**src/rtl/memory_ram.sv**
```systemverilog
// Word-addressed register-file RAM: combinational read, rising-edge write,
// asynchronous active-low clear of every word.
module memory_ram #(
    parameter int ADDR_BITS = 3,
    parameter int DATA_W    = 32
) (
    input  logic              clk,
    input  logic              rst_n,
    input  logic              we,
    input  logic [31:0]       A,
    input  logic [DATA_W-1:0] WD,
    output logic [DATA_W-1:0] RD
);

    localparam int DEPTH = 1 << ADDR_BITS;

    logic [ADDR_BITS-1:0] word_idx;
    logic [DATA_W-1:0]    mem [0:DEPTH-1];

    // Upper address bits alias the array and are deliberately dropped.
    logic unused_addr_bits;

    assign word_idx         = A[ADDR_BITS-1:0];
    assign unused_addr_bits = ^A[31:ADDR_BITS];

    // Flops rather than block RAM: every word must clear asynchronously and
    // the read path is purely combinational.
    genvar gi;
    generate
        for (gi = 0; gi < DEPTH; gi++) begin : g_word
            logic [DATA_W-1:0] word_reg;
            logic              hit;

            assign hit = we && (word_idx == ADDR_BITS'(gi));

            always_ff @(posedge clk or negedge rst_n) begin
                if (!rst_n) begin
                    word_reg <= '0;
                end else if (hit) begin
                    word_reg <= WD;
                end
            end

            assign mem[gi] = word_reg;
        end
    endgenerate

    assign RD = mem[word_idx];

endmodule

```
**config.mk**
```make
export PLATFORM = ihp-sg13g2
export DESIGN_NAME = memory_ram
export DESIGN_NICKNAME = d
export VERILOG_FILES = /design/src/rtl/memory_ram.sv
export SDC_FILE = /design/constraint.sdc
export NUM_CORES = 1
export LEC_CHECK = 0
export BUFFER_PORTS_ARGS = -buffer_cell sg13g2_buf_2
export CAP_MARGIN = 5
export CORE_MARGIN = 20
export CORE_UTILIZATION = 59
export CTS_CLUSTER_DIAMETER = 80
export CTS_CLUSTER_SIZE = 7
export DETAILED_ROUTE_END_ITERATION = 12
export GPL_TIMING_DRIVEN = 0
export HOLD_SLACK_MARGIN = 0.05
export MAX_ROUTING_LAYER = Metal4
export PLACE_DENSITY = 0.82
export SYNTH_ARGS = -nofsm -noshare
export SYNTH_HDL_FRONTEND = slang
export SYNTH_SLANG_ARGS = --single-unit
```
**constraint.sdc**
```tcl
create_clock -name clk -period 1.2 [get_ports clk]
set_input_delay 0.06 -clock clk [delete_from_list [all_inputs] [get_ports clk]]
set_output_delay 0.06 -clock clk [all_outputs]
set_load 0.02 [all_outputs]
```
---- Word-level counts from Yosys, hierarchy flattened ----
Index checks and enable logic that the tools add are counted.
word-level totals
  memories ................................ 0
  memory bits (read-only) ................. 0
  latch bits .............................. 0
  logic and storage cells ................. 29
  output and inout bits ................... 32
  flip-flop bits (word level) ............. 256
  bits in writable memories ............... 0
cells by class
  order comparisons ....................... 1
  reductions and logical operators ........ 9
  equality and inequality tests ........... 7
  bitwise logic cells ..................... 1
  add/sub/neg operators ................... 0
  multipliers ............................. 0
  muxes and demuxes ....................... 3
  div/mod/pow operators ................... 0
  shift operators ......................... 0
operators with widths
  operator            count
  $bmux 32 s3         1
  $mux 32             2
  $eq 3x3->1 const B  4
  $logic_and 1x1->1   8
  $eq 3x2->1 const B  2
  $ge 4x4->1 const B  1
  $not 3->4           1
  $eq 3x1->1 const B  1
  $logic_not 3->1     1

---- Logic depth before layout (Yosys ltp) ----
  word-level depth ........................ 4
  mapped depth ............................ 7

---- Least setup slack after synthesis ----
No wires, ideal clock.
  path kind ............................... in2reg
  from .................................... input A[0]
  to ...................................... register g_word[4].word_reg[10]
  path slack .............................. 0.320 ns
  required time ........................... 1.078 ns
  path buffers ............................ 3
  cell stages on the path ................. 6
  arrival ................................. 0.758 ns
  cell sequence ........................... buf_4 or2_1 buf_4 nor2_2 buf_8 mux2_1
between the ends
  cells in the longest elaborated chain, start to end .. 2
ends and longest elaborated chain
  what                  line  source
  start, declared       10    input logic [31:0] A,
  $eq 3x3->1            34    assign hit = we && (word_idx == ADDR_BITS'(gi));
  $logic_and 1x1->1     34
  end signal, assigned  38    word_reg <= '0;
  end signal, assigned  40    word_reg <= WD;
  end, declared         31    logic [DATA_W-1:0] word_reg;
No other way between the ends.
A chain may end at the register's enable or synchronous reset.

---- Final worst setup path ----
  from .................................... register g_word[2].word_reg[15]
  to ...................................... output RD[15]
between the ends
  cells in the longest elaborated chain, start to end .. 3
ends and longest elaborated chain
  what                                         line  source
  start, declared                              31
  start signal, assigned                       38
  start signal, assigned                       40
  $bmux 32 s3                                  48    assign RD = mem[word_idx];
  $mux 32 (implied by the code) (2 in series)  48
  end, declared                                12    output logic [DATA_W-1:0] RD
No other way between the ends. The select of a mux whose other input is x is not followed.

==> results.cfg <==
[status]
run_status = finished clean

[worst_setup_path]
endpoint_kind = primary output
critical_path.reg2reg.startpoint = g_word[5].word_reg[16]$_DFFE_PN0P_
crit_required_ps = 1140
worstSetupStartpointType = register
worst_setup_path_endpoint = RD[15]
setup.worst_path.class = reg -> out
setup.reg_to_reg.worst_slack_ps = 740
worstReg2RegEnd = g_word[5].word_reg[16]$_DFFE_PN0P_
reg2regPathDepth = 1
largest_fanout_on_the_critical_path = 2
critical_path.startpoint = g_word[2].word_reg[15]$_DFFE_PN0P_
critical_path_arrival_ps = 1130

[final_layout]
largest_register_ff_count = 256
fin_nets = 1008
utilization_pct = 71.8
insertedDiodeCount = 0
finalNonFillerCells = 943
areaGrowthSynthToFinish_pct = 17.9
ratio_of_cells_with_drive_above_1_in_the_final_layout_pct = 17.3

[synthesis]
warnings_synthesis = 1
yosys.area_share.simple_pct = 1.59
synth_xor_area_share_pct = 0
synth.yosys.seq_area_share_pct = 58.3
synth_cells = 740
synth_ff_type = sg13g2_dfrbpq_1
synthesis.area_um2 = 21500
synth_comb_area_leader = multiplexers
synth-compound-area-share_pct = 0.885
syn-num-nets = 807
synth.avg_cell_area_um2 = 29.1
synth.lib_cells_used.distinct = 27
yosys-mux-area-fraction_pct = 34.3
postSynthRegisterBits = 256

[floorplan]
die_height_um = 231
design.core.area_um2 = 35300
floorplan.rows = 49
nWellTaps = 0
design.die.area_um2 = 53300
num_io_pins = 99
die_w_um = 231
start_util_pct = 61.0

[detailed_routing]
detail_route.first_pass.iterations = 4
routed-via-count = 6984
avgRoutedWirePerCell_um = 44.9
first_drt_iteration_drcs = 369
antenna_left = 0
detail_route.wirelength_mm = 42.3
remaining_drc_errors = 0
viasPerCell = 7.41

[grt]
grt_pass1_vias = 7830
pin_count_of_the_biggest_net_entering_global_routing = 9
wire_length_of_the_first_global_routing_pass_mm = 63.5
grt_remaining_overflow = 0
number_of_antenna_violations_at_the_first_check_in_global_routing = 0
overall_global_routing_usage_pct = 14.4

[placed_design]
numPortBuffers = 34
finalWeightedCongestion = 0.639
placed_cells_incl_taps = 863
dp.final_hpwl_mm = 31.6
pre_cts_ws_ps = -676

[pwr]
irDropWorstVdd_uv = 22500
pwr_density_cell_nw_per_um2 = 1010
post-layout-total-power_mw = 25.5
leakage_nw = 882

[clock_tree]
ctsHtreeMaxLevel = 3
tritoncts = done
clkLatencyLatePin_ps = 310
cts_max_path_buffers = 3
cts.reportedPaths.clkPinSlew_ps = 20
cts-buffers-inserted = 46
cts_sinks = 256
cts_root_buf = sg13g2_buf_8

[timing]
worst_pin_slew_ps = 368
final-max-slew-violation-count = 0
hold-worst-slack_ps = 71.1
hold_violations = 0
post-route-period-util_pct = 99.5
fin_ws_ps = 5.72
achievable-frequency_ghz = 0.837
timing.slew.headroom_pct = 85.3
grt_setup_unrepaired = true
final_setup_skew_ps = 0
finalWorstPathRequiredPeriod_ps = 1190
fanout_violations = 0
setup-violations-final = 0

[flow_run]
max-cap-violations = 0

[min_path]
min-delay-path-class = in -> reg
==> cell usage after synthesis, types with 4 or more instances <==
cell type	number	area, um2
sg13g2_mux2_1	293	5320
sg13g2_nor2_2	5	54.4
sg13g2_nand3_1	4	36.3
sg13g2_buf_2	18	163
sg13g2_buf_1	36	261
sg13g2_nand2_1	8	58.1
sg13g2_nor2_1	4	29.0
sg13g2_nand2b_1	4	36.3
sg13g2_dfrbpq_1	256	12500
sg13g2_mux4_1	54	2060
sg13g2_a221oi_1	4	58.1
sg13g2_buf_8	22	519
sg13g2_o21ai_1	11	99.8
==> final cells by class <==
type                    count  area (um2)
inverters                   3        32.7
flip-flops and latches    256       12500
plain buffers              80        1110
repair buffers            153        1710
multi-input cells         401        7910
fillers                  1275        9940
clock buffers              50        2050
==> layer usage <==
layer	part of all wire [%]	global-route usage [%]	wire length, um
Metal3	43	16.2	18300
Metal4	4.1	0.944	1740
Metal5	0	-	0
Metal2	53	25.7	22200
==> how the worst min path moves through the flow <==
stage | start | endpoint | slack, ps | cells after the start
floorplan | rst_n | g_word[0].word_reg[0]$_DFFE_PN0P_ | 160 | 0
global placement | g_word[4].word_reg[28]$_DFFE_PN0P_ | g_word[4].word_reg[28]$_DFFE_PN0P_ | 310 | 1
detailed placement | g_word[2].word_reg[30]$_DFFE_PN0P_ | g_word[2].word_reg[30]$_DFFE_PN0P_ | 310 | 1
CTS | WD[11] | g_word[7].word_reg[11]$_DFFE_PN0P_ | 50 | 2
global route | WD[4] | g_word[4].word_reg[4]$_DFFE_PN0P_ | 60 | 2
finish | WD[4] | g_word[4].word_reg[4]$_DFFE_PN0P_ | 70 | 2
==> worst max-delay path, stage by stage, from the launching register on <==
cell             delay [ps]
sg13g2_dfrbpq_2         190
sg13g2_nand2b_1          80
sg13g2_nand3_1           70
sg13g2_o21ai_1           60
sg13g2_a221oi_1         260
sg13g2_buf_2            170
==> what timing repair did <==
action	CTS	global route
endpoints found under the hold margin	181	0
gates resized for setup	54	13
setup buffers	0	2
setup endpoints to repair	98	55
pin swaps	4	5
hold buffers	28	0
==> placed cells by master (no fill, tap or decap), drive strengths merged <==
cell,n
mux2,293
dfrbpq,256
buf,255
mux4,54
dlygate4sd3,28
o21ai,11
nand2,9
nor2,9
nand2b,4
nand3,4
a221oi,4
nand3b,3
inv,3
or2,2
or3,2
and2,1
a21oi,1
a21o,1
a22oi,1
nand4,1
nor3,1
==> where the power goes <==
group / internal, mW / switching [mW]
Sequential: 13.8 / 0.676
Clock: 5.43 / 2.56
Combinational: 1.85 / 1.17
Total: 21.1 / 4.40
==> kinds of logic after synthesis <==
logic type / after synthesis
buffers and inverters: 83
multiplexers: 347
AO/OA/AOI/OAI: 18
AND/OR/NAND/NOR: 36
flip-flops: 256
==> metrics by stage <==
step                setup TNS [ps]  area [um2]
floorplan                        0       21500
global placement           -456970       21800
detailed placement          -72070       22500
CTS                              0       25200
global route                  -409       25400
finish                           0       25400
No activity file was read; power rests on OpenSTA's default activity.
